### config.mk
export PLATFORM = asap7
export DESIGN_NAME = vga_display_sched
export DESIGN_NICKNAME = d
export VERILOG_FILES = /design/src/rtl/vga_display_sched.sv
export SDC_FILE = /design/constraint.sdc
export NUM_CORES = 1
export LEC_CHECK = 0
export ABC_AREA = 1
export BUFFER_PORTS_ARGS = -buffer_cell BUFx3_ASAP7_75t_R
export CAP_MARGIN = 10
export CORE_MARGIN = 0.75
export CORE_UTILIZATION = 60
export CORNER = TC
export CTS_BUF_LIST = BUFx8_ASAP7_75t_R
export DETAILED_ROUTE_END_ITERATION = 6
export PLACE_DENSITY_LB_ADDON = 0.05
export SLEW_MARGIN = 25
export SYNTH_ARGS = -nofsm -noshare
export SYNTH_HDL_FRONTEND = slang
export SYNTH_SLANG_ARGS = --single-unit
export TNS_END_PERCENT = 30
### constraint.sdc
# times in ps, capacitances in fF
create_clock -name VGA_CLK -period 430 [get_ports VGA_CLK]
set_clock_uncertainty 20 [all_clocks]
set_input_delay 129 -clock VGA_CLK [delete_from_list [all_inputs] [get_ports VGA_CLK]]
set_output_delay 129 -clock VGA_CLK [all_outputs]
set_load 0.5 [all_outputs]
### src/rtl/vga_display_sched.sv
// vga_display_sched
//   VGA raster timing generator with a debounced mode-advance key and an
//   optional auto-cycle. Mode changes are applied only at the end of a
//   frame, so every frame is drawn entirely in one mode.
//
// Ports
//   VGA_CLK        in   pixel clock, the only clock
//   RST_N          in   asynchronous active-low reset
//   KEY_N          in   raw mode-advance push button, low = pressed
//   AUTO_EN        in   advance mode every AUTO_FRAMES frames
//   VGA_HS/VGA_VS  out  active-low syncs
//   VGA_IF_RGBEN   out  one-hot display enable, bit MODE during active video
//   CURRENT_X/Y    out  pixel position aligned with VGA_IF_RGBEN
//   DISPLAY_X/Y    out  constant active width / height
//   MODE           out  current display mode
//   FRAME_START    out  one-clock pulse with pixel (0,0)
module vga_display_sched #(
  parameter logic [10:0] H_DISP      = 11'd640,
  parameter logic [10:0] H_FP        = 11'd16,
  parameter logic [10:0] H_SYNC      = 11'd96,
  parameter logic [10:0] H_BP        = 11'd48,
  parameter logic [10:0] V_DISP      = 11'd480,
  parameter logic [10:0] V_FP        = 11'd10,
  parameter logic [10:0] V_SYNC      = 11'd2,
  parameter logic [10:0] V_BP        = 11'd33,
  parameter logic [19:0] DEB_CNT     = 20'd500_000,
  parameter logic [7:0]  AUTO_FRAMES = 8'd120,
  parameter logic [2:0]  MODE_NUM    = 3'd4
) (
  input  logic        VGA_CLK,
  input  logic        RST_N,
  input  logic        KEY_N,
  input  logic        AUTO_EN,
  output logic        VGA_HS,
  output logic        VGA_VS,
  output logic [3:0]  VGA_IF_RGBEN,
  output logic [10:0] CURRENT_X,
  output logic [10:0] CURRENT_Y,
  output logic [10:0] DISPLAY_X,
  output logic [10:0] DISPLAY_Y,
  output logic [1:0]  MODE,
  output logic        FRAME_START
);

  localparam logic [10:0] H_TOTAL  = H_DISP + H_FP + H_SYNC + H_BP;
  localparam logic [10:0] V_TOTAL  = V_DISP + V_FP + V_SYNC + V_BP;
  localparam logic [10:0] HS_START = H_DISP + H_FP;
  localparam logic [10:0] HS_END   = H_DISP + H_FP + H_SYNC;
  localparam logic [10:0] VS_START = V_DISP + V_FP;
  localparam logic [10:0] VS_END   = V_DISP + V_FP + V_SYNC;

  logic [10:0] r_h_cnt, r_v_cnt;
  logic        r_key_s1, r_key_s2, r_key_acc;
  logic [19:0] r_deb_cnt;
  logic        r_pending;
  logic [7:0]  r_frame_cnt;
  logic [1:0]  r_mode;
  logic        r_hs, r_vs, r_fs;
  logic [3:0]  r_rgben;
  logic [10:0] r_x, r_y;
  logic [1:0]  r_mode_out;

  logic        w_h_last, w_v_last, w_frame_end;
  logic        w_active, w_hs_n, w_vs_n, w_fs;
  logic [3:0]  w_rgben;
  logic        w_deb_hit, w_press, w_auto_hit, w_advance;
  logic [1:0]  w_mode_nxt;

  assign w_h_last    = (r_h_cnt == H_TOTAL - 11'd1);
  assign w_v_last    = (r_v_cnt == V_TOTAL - 11'd1);
  assign w_frame_end = w_h_last && w_v_last;

  // ---- raster counters ----
  always_ff @(posedge VGA_CLK or negedge RST_N) begin
    if (!RST_N) begin
      r_h_cnt <= 11'd0;
      r_v_cnt <= 11'd0;
    end else if (w_h_last) begin
      r_h_cnt <= 11'd0;
      r_v_cnt <= w_v_last ? 11'd0 : r_v_cnt + 11'd1;
    end else begin
      r_h_cnt <= r_h_cnt + 11'd1;
    end
  end

  // ---- key synchronizer and debounce ----
  // The counter only runs while the synchronized level disagrees with the
  // accepted level, so any bounce back restarts the stability window.
  assign w_deb_hit = (r_key_s2 != r_key_acc) && (r_deb_cnt == DEB_CNT - 20'd1);
  assign w_press   = w_deb_hit && !r_key_s2;

  always_ff @(posedge VGA_CLK or negedge RST_N) begin
    if (!RST_N) begin
      r_key_s1  <= 1'b1;
      r_key_s2  <= 1'b1;
      r_key_acc <= 1'b1;
      r_deb_cnt <= 20'd0;
    end else begin
      r_key_s1 <= KEY_N;
      r_key_s2 <= r_key_s1;
      if (r_key_s2 == r_key_acc) begin
        r_deb_cnt <= 20'd0;
      end else if (w_deb_hit) begin
        r_key_acc <= r_key_s2;
        r_deb_cnt <= 20'd0;
      end else begin
        r_deb_cnt <= r_deb_cnt + 20'd1;
      end
    end
  end

  // ---- mode scheduling ----
  // A pending press and an auto expiry at the same frame end collapse into
  // a single advance. A press landing on the frame-end clock itself is kept
  // pending for the following frame end.
  assign w_auto_hit = AUTO_EN && (r_frame_cnt == AUTO_FRAMES - 8'd1);
  assign w_advance  = w_frame_end && (r_pending || w_auto_hit);
  assign w_mode_nxt = ({1'b0, r_mode} == MODE_NUM - 3'd1) ? 2'd0 : r_mode + 2'd1;

  always_ff @(posedge VGA_CLK or negedge RST_N) begin
    if (!RST_N) begin
      r_pending   <= 1'b0;
      r_frame_cnt <= 8'd0;
      r_mode      <= 2'd0;
    end else begin
      r_pending <= w_frame_end ? w_press : (r_pending | w_press);
      if (w_advance) r_mode <= w_mode_nxt;
      if (!AUTO_EN) begin
        r_frame_cnt <= 8'd0;
      end else if (w_frame_end) begin
        r_frame_cnt <= w_advance ? 8'd0 : r_frame_cnt + 8'd1;
      end
    end
  end

  // ---- output decode register ----
  // Every registered output is decoded from the same counter values, so
  // they all lag the counters by exactly one clock and stay aligned.
  assign w_active = (r_h_cnt < H_DISP) && (r_v_cnt < V_DISP);
  assign w_hs_n   = !((r_h_cnt >= HS_START) && (r_h_cnt < HS_END));
  assign w_vs_n   = !((r_v_cnt >= VS_START) && (r_v_cnt < VS_END));
  assign w_rgben  = w_active ? (4'b0001 << r_mode) : 4'b0000;
  assign w_fs     = (r_h_cnt == 11'd0) && (r_v_cnt == 11'd0);

  always_ff @(posedge VGA_CLK or negedge RST_N) begin
    if (!RST_N) begin
      r_hs       <= 1'b1;
      r_vs       <= 1'b1;
      r_rgben    <= 4'b0000;
      r_x        <= 11'd0;
      r_y        <= 11'd0;
      r_mode_out <= 2'd0;
      r_fs       <= 1'b0;
    end else begin
      r_hs       <= w_hs_n;
      r_vs       <= w_vs_n;
      r_rgben    <= w_rgben;
      r_x        <= r_h_cnt;
      r_y        <= r_v_cnt;
      r_mode_out <= r_mode;
      r_fs       <= w_fs;
    end
  end

  assign VGA_HS       = r_hs;
  assign VGA_VS       = r_vs;
  assign VGA_IF_RGBEN = r_rgben;
  assign CURRENT_X    = r_x;
  assign CURRENT_Y    = r_y;
  assign MODE         = r_mode_out;
  assign FRAME_START  = r_fs;
  assign DISPLAY_X    = H_DISP;
  assign DISPLAY_Y    = V_DISP;

endmodule
Word level (Yosys, flattened, before mapping)
Index checks and enable logic that the tools add are counted.
{"block": "totals", "input_bits": 4, "output_inout_bits": 53, "reg_bits": 87, "word_cells": 64}
{"block": "op_classes", "bitwise": 2, "eq_ne": 8, "shifts": 1, "addsub": 5, "magnitude_cmp": 6, "reduce_logical": 16, "n_mux": 10}
{"operator": "20-bit 2-to-1 mux", "count": 2}
{"operator": "8-bit 2-to-1 mux", "count": 3}
{"operator": "11-bit by 1-bit adder with 11-bit output, second input constant", "count": 2}
{"operator": "11-bit by 10-bit equality test with 1-bit output, second input constant", "count": 2}
{"operator": "11-bit zero test", "count": 2}
{"operator": "11-bit by 10-bit less-than comparator with 1-bit output, second input constant", "count": 2}
{"operator": "11-bit by 9-bit less-than comparator with 1-bit output, second input constant", "count": 2}
{"operator": "11-bit 2-to-1 mux", "count": 2}
{"operator": "20-bit by 1-bit adder with 20-bit output, second input constant", "count": 1}
{"operator": "20-bit by 19-bit equality test with 1-bit output, second input constant", "count": 1}
{"operator": "11-bit by 10-bit >= comparator with 1-bit output, second input constant", "count": 1}
{"operator": "11-bit by 9-bit >= comparator with 1-bit output, second input constant", "count": 1}
{"operator": "1-bit logical AND", "count": 9}
{"operator": "8-bit by 1-bit adder with 8-bit output, second input constant", "count": 1}
{"operator": "8-bit by 7-bit equality test with 1-bit output, second input constant", "count": 1}
{"operator": "4-bit 2-to-1 mux", "count": 1}
{"operator": "1-bit by 2-bit left shift with 4-bit output, first input constant", "count": 1}
{"operator": "1-bit zero test", "count": 3}
{"operator": "2-bit by 1-bit adder with 2-bit output, second input constant", "count": 1}
{"operator": "2-bit equality test, second input constant", "count": 1}
{"operator": "2-bit 2-to-1 mux", "count": 1}
{"operator": "2-bit by 1-bit inequality test with 1-bit output, second input constant", "count": 1}
{"operator": "2-bit AND reduction", "count": 1}
{"operator": "1-bit equality test", "count": 1}
{"operator": "other kinds (5)", "count": 5}

Longest topological paths before layout
Gate-level depths: netlist (run 1).
{"block": "logic_depth", "word_depth": 7, "depth_mapped": 8, "mapped_depth_nobuf": 8}

Worst setup path before layout (run 1)
OpenSTA, ideal clock, no wires.
{"block": "synth_path", "path_type": "register -> register", "from": "register r_h_cnt[0]", "to": "register r_frame_cnt[0]", "path_buffers": 0, "arrival_ps": 286.2, "required_ps": 387.4, "stages_incl_launch_ff": 9, "path_slack_ps": 101.2, "setup_ps": 22.6, "synth_period_minus_slack_ps": 328.8, "path_cell_list": "DFFASRHQNx1 > NOR2x2 > NAND2x2 > NOR2x2 > NAND2x2 > NOR2x2 > AOI21x1 > OAI21x1 > NOR2x2"}
{"block": "synth_via", "elab_chain_len": 6, "elab_cells_between_ends": 7, "cone_classes": "eq/ne: 2; mux: 3; reduce/logical: 2"}
{"element": "start, declared", "line": "52", "source": "logic [10:0] r_h_cnt, r_v_cnt;"}
{"element": "start signal, assigned", "line": "82", "source": "r_h_cnt <= r_h_cnt + 11'd1;"}
{"element": "11-bit by 10-bit equality test with 1-bit output *", "line": "69", "source": "assign w_h_last = (r_h_cnt == H_TOTAL - 11'd1);"}
{"element": "1-bit logical AND *", "line": "71", "source": "assign w_frame_end = w_h_last && w_v_last;"}
{"element": "1-bit logical AND", "line": "117", "source": "assign w_advance = w_frame_end && (r_pending || w_auto_hit);"}
{"element": "8-bit 2-to-1 mux", "line": "131", "source": "r_frame_cnt <= w_advance ? 8'd0 : r_frame_cnt + 8'd1;"}
{"element": "8-bit 2-to-1 mux", "line": "130", "source": "end else if (w_frame_end) begin"}
{"element": "8-bit 2-to-1 mux", "line": "128", "source": "if (!AUTO_EN) begin"}
{"element": "end signal, assigned", "line": "131"}
{"element": "end, declared", "line": "56", "source": "logic [7:0] r_frame_cnt;"}
Mark *: on every way between the ends. The rest lies on a longest branch, timed or not. The select of a mux whose other input is x is not followed.
A chain may end at the register's enable or synchronous reset.

Final worst setup path (run 1)
{"block": "layout_path", "from": "register r_h_cnt[0]", "to": "register r_frame_cnt[2]"}
Same word-level chain as after synthesis.

==> qor.yml, run 1 <==
run_status:
  status: "completed"
worst_setup_path:
  cpMaxStageDelayCell: "DFFASRHQNx1"
  cp_data_arrival_time_ps: 376
  timing.critical_path.max_delay_family: "simple AND/OR/NAND/NOR gates"
  timing.critical_path.to_type: "register"
  critical_path.cell_chain: "NOR2x2 > NAND2x2 > NOR2x2 > NAND2x2 > NOR2x2 > AOI21x1 > OAI21x1 > NOR2x2"
  cpMostUsedCell: "NOR2x2"
  crit_path_max_fo: 10
  startpoint_type: "register"
  worstReg2RegEnd: "r_frame_cnt[2]"
  r2r.worst_path.cells: 8
  critPathBufInv: 0
  timing.reg2reg.setup_slack_ps: 69
  data_required_time_of_the_critical_path_ps: 445
  reg2reg_from: "r_h_cnt[0]"
  maximum_single_stage_delay_on_the_critical_path_ps: 80
  criticalPathCategory: "register to register"
drt:
  first_iter_violations: 53
  dr_total_vias: 3747
  drt-pass1-iter-count: 2
  drt_wl_total_um: 937
  mean_number_of_vias_per_cell: 5.901
  route.antenna.remaining_nets: 0
  drc: 0
  routed_wire_length_per_instance_um: 1.476
layout:
  layout.cell_area.non_filler_um2: 73.48
  stdcell_count: 635
  area_growth_from_synthesis_to_final_layout_pct: 17.35
  nets: 560
  layout-drive-gt1-share_pct: 17.47
  finish.utilization_pct: 72.07
  num_antenna_cells: 0
cts:
  worstSkewPairLatency_ps: 54
  cts_resized: 0
  tritoncts.num_buffers: 9
  clock_tree.root_cell: "BUFx8"
  cts.sinks: 87
  hold_buffers: 0
  setup_repair_bufs_after_cts: 0
  cts_tree: "done"
  clk_pin_slew_worst_paths_ps: 17
  cts-root-to-sink-buffers: 2
  cts_max_level: 3
sta:
  setup_viol: 0
  grt_setup_unrepaired: "no"
  worst-slew-pin-transition_ps: 120.0
  slew-limit-headroom_pct: 62.50
  total_negative_slack_ps: 0
  max_clock_freq_ghz: 2.773
  fin_worst_hold_slack_ps: 26.85
  final-hold-violation-count: 0
  final_min_period_over_clock_period_pct: 83.87
  pins_over_their_slew_limit: 0
  period_minus_slack_ps: 360.6
global_routing:
  gr-max-usage-layer: "M2"
  grt_m3_use_pct: 16.77
  track_usage_pct: 8.919
  grt_first_pass_wirelength_um: 1577
  gr-total-overflow: 0
  largest_net_degree_at_the_start_of_global_routing: 38
  globalRoutem2Util_pct: 21.11
  global_route.usage.m4_pct: 3.265
  first_global_vias: 3475
floorplanning:
  chipWidth_um: 11.72
  start_util_pct: 61.42
  io-pin-count: 57
  dieArea_um2: 137.3
  core.rowCount: 37
  core_um2: 102.0
  die_height_um: 11.72
worst_hold_path:
  whs_path_depth: 1
  min-delay-start: "r_key_s1"
  min_to: "r_key_s2"
  holdCritPathClass: "register to register"
power_and_ir_drop:
  p_leak_nw: 50.71
  p_clk_share_pct: 52.7
  ir_drop_worst_case_vdd_v: 0.002680
  power-per-cell-area_nw_per_um2: 4733
  p_seq_share_pct: 41.4
  power_spent_charging_and_discharging_nets_mw: 0.09724
  switching_share_pct: 27.96
  power_frac_comb_pct: 5.9
  power_report.internal_total_mw: 0.2505
yosys:
  post-synth-top-count-cell: "DFFASRHQNx1"
  postSynthAreaPerCell_um2: 0.1477
  post_synth_instance_area_um2: 62.62
  yosys_warnings: 1
  synth_flop_cell: "DFFASRHQNx1"
  synth.ff_latch_count: 87
  synthDominantCellAreaShare_pct: 52.67
  synth_largest_area_cell: "DFFASRHQNx1"
  yosysUniqueCellTypes: 28
  synthArstFlopShare_pct: 100.0
  synthTopCellsByArea: "DFFASRHQNx1 (53%), NAND2x1 (6.0%), INVx1 (5.9%)"
  synth_seq_area_share_pct: 52.67
  synth_cells: 424
  ys_top_cells_by_count: "DFFASRHQNx1 (87), INVx1 (85), NAND2x1 (43), NOR2x1 (36), BUFx2 (23)"
placed_design:
  io_buffers: 34
  placement.cell_area_um2: 71.02
  gp_congestion: 0.5516
  dp_hpwl_um: 724.8
  placed_cells: 619
job:
  maxCapViolations: 0
[routing by layer]
layer	share of wire, %	up-vias	routed length, um
M1	-	1441	-
M2	37	2071	350
M3	49	198	459
M4	9.9	37	93
M5	3.6	0	34
M6	0	0	0
M7	0	-	0
[kinds of logic after synthesis]
kind of cell              count (synthesis)  synth area share, %
and+or+nand+nor                         162                25.68
other                                     2               0.1397
xor gates and xnor gates                 18                4.610
AOI/OAI and AO/OA                        42                7.637
DFF                                      87                52.67
buffers and inverters                   113                9.267
[registers in the layout, indices dropped and copies added, names as in the netlist]
name          count
r_deb_cnt        20
CURRENT_X        11
CURRENT_Y        11
r_h_cnt          11
r_v_cnt          11
r_frame_cnt       8
VGA_IF_RGBEN      4
MODE              2
r_mode            2
FRAME_START       1
VGA_HS            1
VGA_VS            1
r_key_acc         1
r_key_s1          1
r_key_s2          1
r_pending         1
[layout by cell type (no fill, tap or decap), drive strengths merged, types with 7 or more instances in the layout]
| cell | n |
|---|---|
| NOR2 | 42 |
| NAND3 | 8 |
| NAND2 | 45 |
| AND3 | 21 |
| AOI21 | 16 |
| OR3 | 8 |
| XOR2 | 18 |
| DFFASRHQN | 87 |
| TIEHI | 93 |
| NOR3 | 8 |
| OR4 | 7 |
| AND2 | 13 |
| BUF | 50 |
| INV | 93 |
| OAI21 | 9 |
| AO21 | 13 |
| TIELO | 16 |
[area by class of cell]
type,instances,area [um2]
tap,74,2.158
clock buffer,13,2.274
tie,109,4.768
timing repair buffer,37,3.237
clock inverter,3,0.1895
fill,547,28.47
sequential,87,32.98
multi-input combinational,222,23.75
inverter,90,4.126
[worst max path at each step]
stage | to | startpoint | cells past startpoint
2_1_floorplan | r_frame_cnt[0] | r_h_cnt[0] | 8
3_3_place_gp | r_frame_cnt[2] | r_h_cnt[0] | 8
3_5_place_dp | r_frame_cnt[2] | r_h_cnt[0] | 8
4_1_cts | r_frame_cnt[2] | r_h_cnt[0] | 8
5_1_grt | r_frame_cnt[0] | r_h_cnt[0] | 8
6_report | r_frame_cnt[2] | r_h_cnt[0] | 8
[power by group through the flow]
stage / clock, mW / sequential (mW) / combinational (mW)
after floorplan: 0 / 0.147 / 0.0166
after global placement: 0 / 0.148 / 0.0200
after detailed placement: 0 / 0.148 / 0.0202
after CTS: 0.186 / 0.144 / 0.0202
after global routing: 0.193 / 0.144 / 0.0223
final: 0.183 / 0.144 / 0.0205
[stage by stage]
stage | setup WS [ps] | power, mW
final | 69.36 | 0.3478
after global routing | 56.58 | 0.3586
after CTS | 71.31 | 0.3498
after detailed placement | 70.28 | 0.1678
after global placement | 79.94 | 0.1675
after floorplan | 101.2 | 0.1640
No activity file was read; power rests on OpenSTA's default activity.
==> run 2: changes to the inputs <==
==> constraint.sdc (replaced) <==
# times in ps, capacitances in fF
create_clock -name VGA_CLK -period 340 [get_ports VGA_CLK]
set_clock_uncertainty 20 [all_clocks]
set_input_delay 102 -clock VGA_CLK [delete_from_list [all_inputs] [get_ports VGA_CLK]]
set_output_delay 102 -clock VGA_CLK [all_outputs]
set_load 0.5 [all_outputs]
==> run 2 against run 1 <==
Net effect:
- setup slack worse by 51 ps
- worst hold slack worse by 0.64 ps
- routed wire length is 1.4% higher
- utilization hardly changed
- critical endpoint unchanged
==> qor.yml, run 2 (synthesis gave the netlist of run 1 again) <==
layout:
  final_common_cell: "TIEHIx1"
  layout-drive-gt1-share_pct: 18.05
  num_antenna_cells: 0
  largest_reg_flops: 20
  regMostFlops: "r_deb_cnt"
  area_growth_from_synthesis_to_final_layout_pct: 17.30
  num-fill-cells: 553
  finish.utilization_pct: 72.04
  final_cell_mix: "TIEHIx1 (93), DFFASRHQNx1 (87), INVx1 (86)"
  nets: 566
  layout.cell_area.non_filler_um2: 73.45
drt:
  drc: 0
  wl_m4_um: 81
  routed_wire_length_per_instance_um: 1.487
  route.antenna.remaining_nets: 0
  dr_total_vias: 3715
  drt-pass1-iter-count: 3
  mean_number_of_vias_per_cell: 5.814
  first_iter_violations: 76
  detail_route.wirelength.m2_um: 373
  m3RoutedLength_um: 459
  drt_wl_total_um: 950
  top_signal_layer_used: "M5"
run_status:
  status: "completed"
cts:
  cts_resized: 0
  hold_buffers: 0
  worstSkewPairLatency_ps: 54
  clk_pin_slew_worst_paths_ps: 17
  clock_tree.root_cell: "BUFx8"
  cts_tree: "done"
  tritoncts.num_buffers: 9
  cts.sinks: 87
  setup_repair_bufs_after_cts: 0
  cts-root-to-sink-buffers: 2
  cts_max_level: 3
worst_setup_path:
  crit_path_max_fo: 8
  cpMaxStageDelayCell: "DFFASRHQNx1"
  r2r.worst_path.cells: 8
  timing.critical_path.max_delay_family: "simple AND/OR/NAND/NOR gates"
  critPathBufInv: 0
  critical_path.cell_chain: "NOR2x2 > NAND2x2 > NOR2x2 > NAND2x2 > NOR2x2 > AOI21x1 > OAI21x1 > NOR2x2"
  cpMostUsedCell: "NOR2x2"
  maximum_single_stage_delay_on_the_critical_path_ps: 75
  cp_data_arrival_time_ps: 337
  timing.reg2reg.setup_slack_ps: 18
  worstReg2RegEnd: "r_frame_cnt[2]"
  data_required_time_of_the_critical_path_ps: 355
  startpoint_type: "register"
  criticalPathCategory: "register to register"
  reg2reg_from: "r_h_cnt[1]"
  timing.critical_path.to_type: "register"
worst_hold_path:
  min_to: "r_key_s2"
  min-delay-start: "r_key_s1"
  whs_path_depth: 1
  holdCritPathClass: "register to register"
floorplanning:
  chipWidth_um: 11.72
  die_height_um: 11.72
  dieArea_um2: 137.3
  core_um2: 102.0
  start_util_pct: 61.42
  core.rowCount: 37
  io-pin-count: 57
power_and_ir_drop:
  power-per-cell-area_nw_per_um2: 5489
  p_leak_nw: 50.92
  ir_drop_worst_case_vdd_v: 0.002481
placed_design:
  dp_hpwl_um: 754.8
  io_buffers: 34
  gp_congestion: 0.5474
  placement.cell_area_um2: 71.54
job:
  maxCapViolations: 0
global_routing:
  largest_net_degree_at_the_start_of_global_routing: 31
  first_global_vias: 3615
  track_usage_pct: 9.292
  gr-total-overflow: 0
  grt_first_pass_wirelength_um: 1639
sta:
  final_min_period_over_clock_period_pct: 94.60
  total_negative_slack_ps: 0
  slew-limit-headroom_pct: 66.54
  period_minus_slack_ps: 321.6
  final-hold-violation-count: 0
  worst-slew-pin-transition_ps: 107.1
  setup_viol: 0
  pins_over_their_slew_limit: 0
  grt_setup_unrepaired: "no"
  max_clock_freq_ghz: 3.109
## run 2: worst register-to-register path, stage by stage, from the launching register on
cell and delay (ps):
DFFASRHQNx1 75, NOR2x2 25, NAND2x2 19, NOR2x2 23, NAND2x2 31, NOR2x2 16, AOI21x1 48, OAI21x1 32
NOR2x2 13
## run 2: power by group
part / internal, mW / switching [mW]
registers: 0.180 / 0.00161
clock network: 0.0952 / 0.0994
logic: 0.00514 / 0.0214
## run 2: worst max path at each step
stage / end / slack, ps / depth (start not counted) / startpoint
6_report: r_frame_cnt[2] / 18 / 8 / r_h_cnt[1]
3_5_place_dp: r_frame_cnt[0] / 17 / 8 / r_h_cnt[1]
4_1_cts: r_frame_cnt[2] / 19 / 8 / r_h_cnt[1]
2_1_floorplan: r_frame_cnt[0] / 11 / 8 / r_h_cnt[0]
3_3_place_gp: r_frame_cnt[2] / 25 / 8 / r_h_cnt[1]
5_1_grt: r_frame_cnt[2] / 4 / 8 / r_h_cnt[1]
## run 2: layout make-up
| cell class | instances | area (um2) | area share (%) |
|---|---|---|---|
| repair buffers | 43 | 3.762 | 5.121 |
| multi-input cells | 222 | 23.75 | 32.33 |
| clock inverters | 5 | 0.3353 | 0.4565 |
| flip-flops and latches | 87 | 32.98 | 44.90 |
| well taps | 74 | 2.158 | 2.938 |
| clock buffers | 9 | 1.575 | 2.144 |
| tie cells | 109 | 4.768 | 6.491 |
| inverters | 90 | 4.126 | 5.617 |
## run 2: per-stage QoR
step                worst slack, ps  hold slack (ps)  instances  power [mW]
global placement              25.14            27.00        625      0.2125
CTS                           19.02            26.41        639      0.4053
floorplan                     11.19            26.63        531      0.2074
finish                        18.36            26.21        639      0.4032
global route                  3.780            23.59        639      0.4165
detailed placement            17.28            27.22        625      0.2128
## run 2: routing by layer
metal  GRT usage (%)  up-vias
M1                 -     1451
M2             22.51     2035
M3             17.47      184
M4             2.529       45
M5             3.691        0
M6                 0        0
M7                 0        -
==> run 3: changes to the inputs <==
--- a/config.mk
+++ b/config.mk
@@ -5,7 +5,6 @@
 export SDC_FILE = /design/constraint.sdc
 export NUM_CORES = 1
 export LEC_CHECK = 0
-export ABC_AREA = 1
 export BUFFER_PORTS_ARGS = -buffer_cell BUFx3_ASAP7_75t_R
 export CAP_MARGIN = 10
 export CORE_MARGIN = 0.75
==> run 3 against run 2 <==
Net effect:
- setup slack worse by 13 ps
- flip-flop and latch count unchanged
- total power up 5.9%
- synthesized cell count down 16%
==> qor.yml, run 3 <==
run_status:
  status: "completed"
sta:
  fin_worst_hold_slack_ps: 27.18
  final-hold-violation-count: 0
  final_min_period_over_clock_period_pct: 98.35
  grt_setup_unrepaired: "yes"
  max_clock_freq_ghz: 2.990
  worst-slew-pin-transition_ps: 119.8
  worst_slack_ps: 5.594
  pins_over_their_slew_limit: 0
  slew-limit-headroom_pct: 62.58
  period_minus_slack_ps: 334.4
  setup_viol: 0
  total_negative_slack_ps: 0
drt:
  routed_wire_length_per_instance_um: 1.413
  m3RoutedLength_um: 422
  wl_m4_um: 92
  mean_number_of_vias_per_cell: 5.941
  drt-pass1-iter-count: 4
  first_iter_violations: 89
  dr_total_vias: 3523
  detail_route.wirelength.m2_um: 299
  route.antenna.remaining_nets: 0
  drt_wl_total_um: 838
  drc: 0
worst_hold_path:
  min_to: "r_key_s2"
  whs_path_depth: 1
  min-delay-start: "r_key_s1"
  holdCritPathClass: "register to register"
worst_setup_path:
  timing.critical_path.to_type: "register"
  timing.reg2reg.setup_slack_ps: 6
  startpoint_type: "register"
  critPathBufInv: 0
  critical_path_depth: 5
  worstReg2RegEnd: "r_v_cnt[8]"
  timing.critical_path.max_delay_family: "simple AND/OR/NAND/NOR gates"
  r2r.worst_path.cells: 5
  cpMaxStageDelayCell: "DFFASRHQNx1"
  reg2reg_from: "r_h_cnt[4]"
  data_required_time_of_the_critical_path_ps: 356
  critical_path.cell_chain: "OR5x1 > OR4x1 > OR5x1 > OR4x1 > XNOR2x2"
  cp_data_arrival_time_ps: 350
  crit_path_max_fo: 4
  criticalPathCategory: "register to register"
  maximum_single_stage_delay_on_the_critical_path_ps: 62
placed_design:
  io_buffers: 34
  gp_congestion: 0.5701
  dp_slack_ps: 4.768
  dp_hpwl_um: 626.4
layout:
  nets: 522
  finish.utilization_pct: 76.31
  largest_reg_flops: 20
  num-fill-cells: 488
  area_growth_from_synthesis_to_final_layout_pct: 23.41
  num_antenna_cells: 0
  final_cell_mix: "TIEHIx1 (93), DFFASRHQNx1 (87), INVx1 (66), BUFx3 (66), AND3x1 (29)"
  seqCellArea_um2: 32.98
  layout-drive-gt1-share_pct: 26.58
  final_common_cell: "TIEHIx1"
  area_of_the_multi_input_gates_um2: 18.56
  regMostFlops: "r_deb_cnt"
power_and_ir_drop:
  switching_share_pct: 30.55
  power_frac_comb_pct: 6.2
  power-per-cell-area_nw_per_um2: 6128
  post-layout-total-power_mw: 0.4271
  p_seq_share_pct: 42.6
  p_clk_share_pct: 51.2
  ir_drop_worst_case_vdd_v: 0.002823
  power_spent_charging_and_discharging_nets_mw: 0.1305
  p_leak_nw: 53.42
  power_report.internal_total_mw: 0.2966
yosys:
  yosysUniqueCellTypes: 27
  ys_top_cells_by_count: "DFFASRHQNx1 (87), INVx1 (66), AND3x1 (29), BUFx2 (25), NAND2x1 (19)"
  synthSimpleGateAreaFrac_pct: 20.86
  postSynthAreaPerCell_um2: 0.1582
  synthArstFlopShare_pct: 100.0
  synth_largest_area_cell: "DFFASRHQNx1"
  synth_seq_area_share_pct: 58.39
  synth-compound-area-share_pct: 6.014
  post_synth_instance_area_um2: 56.48
  post-synth-top-count-cell: "DFFASRHQNx1"
  synth_cells: 357
  synthTopCellsByArea: "DFFASRHQNx1 (58%), INVx1 (5.1%), AND3x1 (4.5%)"
  synth_comb_area_leader: "simple AND/OR/NAND/NOR gates"
  synth_xor_area_share_pct: 5.989
  synth.ff_latch_count: 87
  yosys_warnings: 1
  post_synth_fa_ha_maj_area_fraction_pct: 0
  synthDominantCellAreaShare_pct: 58.39
  synth_flop_cell: "DFFASRHQNx1"
global_routing:
  first_global_vias: 3151
  gr-total-overflow: 0
  grt_first_pass_wirelength_um: 1415
  track_usage_pct: 8.695
  largest_net_degree_at_the_start_of_global_routing: 39
floorplanning:
  start_util_pct: 61.84
  chipWidth_um: 11.20
  core_um2: 91.34
  io-pin-count: 57
  die_height_um: 11.20
  core.rowCount: 35
  dieArea_um2: 125.5
cts:
  clk_pin_slew_worst_paths_ps: 19
  cts_tree: "done"
  worstSkewPairLatency_ps: 55
  tritoncts.num_buffers: 9
  cts.sinks: 87
  cts-root-to-sink-buffers: 2
  cts_max_level: 3
  clock_tree.root_cell: "BUFx8"
job:
  maxCapViolations: 0
-- run 3: layout make-up --
type                            instances  share of cell area, %
Clock buffer                           10                  2.510
Sequential cell                        87                  47.31
Tie cell                              109                  6.840
Clock inverter                          6                 0.7739
Tap cell                               70                  2.928
Timing Repair Buffer                   69                  8.868
Inverter                               66                  4.141
Multi-Input combinational cell        176                  26.63
-- run 3: timing repair --
action                                  4_1_cts  5_1_grt
hold endpoints to repair                      0        0
endpoints found under the setup margin        5        9
setup buffers                                 1        4
resized for setup                             0        1
pin swaps                                     1        6
hold buffers                                  0        0
-- run 3: worst register-to-register path: stages, from the launching register on --
cell and delay, ps:
DFFASRHQNx1 62, OR5x1 57, OR4x1 48, OR5x1 58, OR4x1 42, XNOR2x2 30
-- run 3: cells by family after synthesis --
logic type      Yosys count
simple gates            126
flops                    87
xor+xnor                 21
buf+inv                  92
other cells               2
compound gates           29
-- run 3: how the worst max path moves through the flow --
stage,endpoint,startpoint
floorplan,r_v_cnt[10],r_h_cnt[0]
global placement,r_frame_cnt[2],r_h_cnt[3]
detailed placement,r_frame_cnt[1],r_h_cnt[3]
CTS,r_frame_cnt[5],r_h_cnt[3]
global route,r_frame_cnt[5],r_h_cnt[2]
finish,r_v_cnt[8],r_h_cnt[4]
-- run 3: power by group through the flow --
stage,Sequential [mW],Combinational [mW],Clock (mW)
after detailed placement,0.187,0.0255,0
after global placement,0.187,0.0252,0
after global routing,0.182,0.0287,0.230
final,0.182,0.0263,0.219
after CTS,0.182,0.0255,0.221
after floorplan,0.187,0.0189,0
-- run 3: routing by layer --
metal	part of all wire [%]	track usage (%)	vias to the layer above
M7	0	0	-
M6	0	0	0
M5	2.7	2.296	0
M4	11	3.186	35
M3	50	16.85	218
M2	36	20.72	1918
M1	-	-	1352
-- run 3: per-stage QoR --
stage	area (um2)	std cells
after global placement	66.95	572
after detailed placement	66.95	572
after CTS	69.33	589
after global routing	69.71	593
after floorplan	61.16	464
final	69.71	593
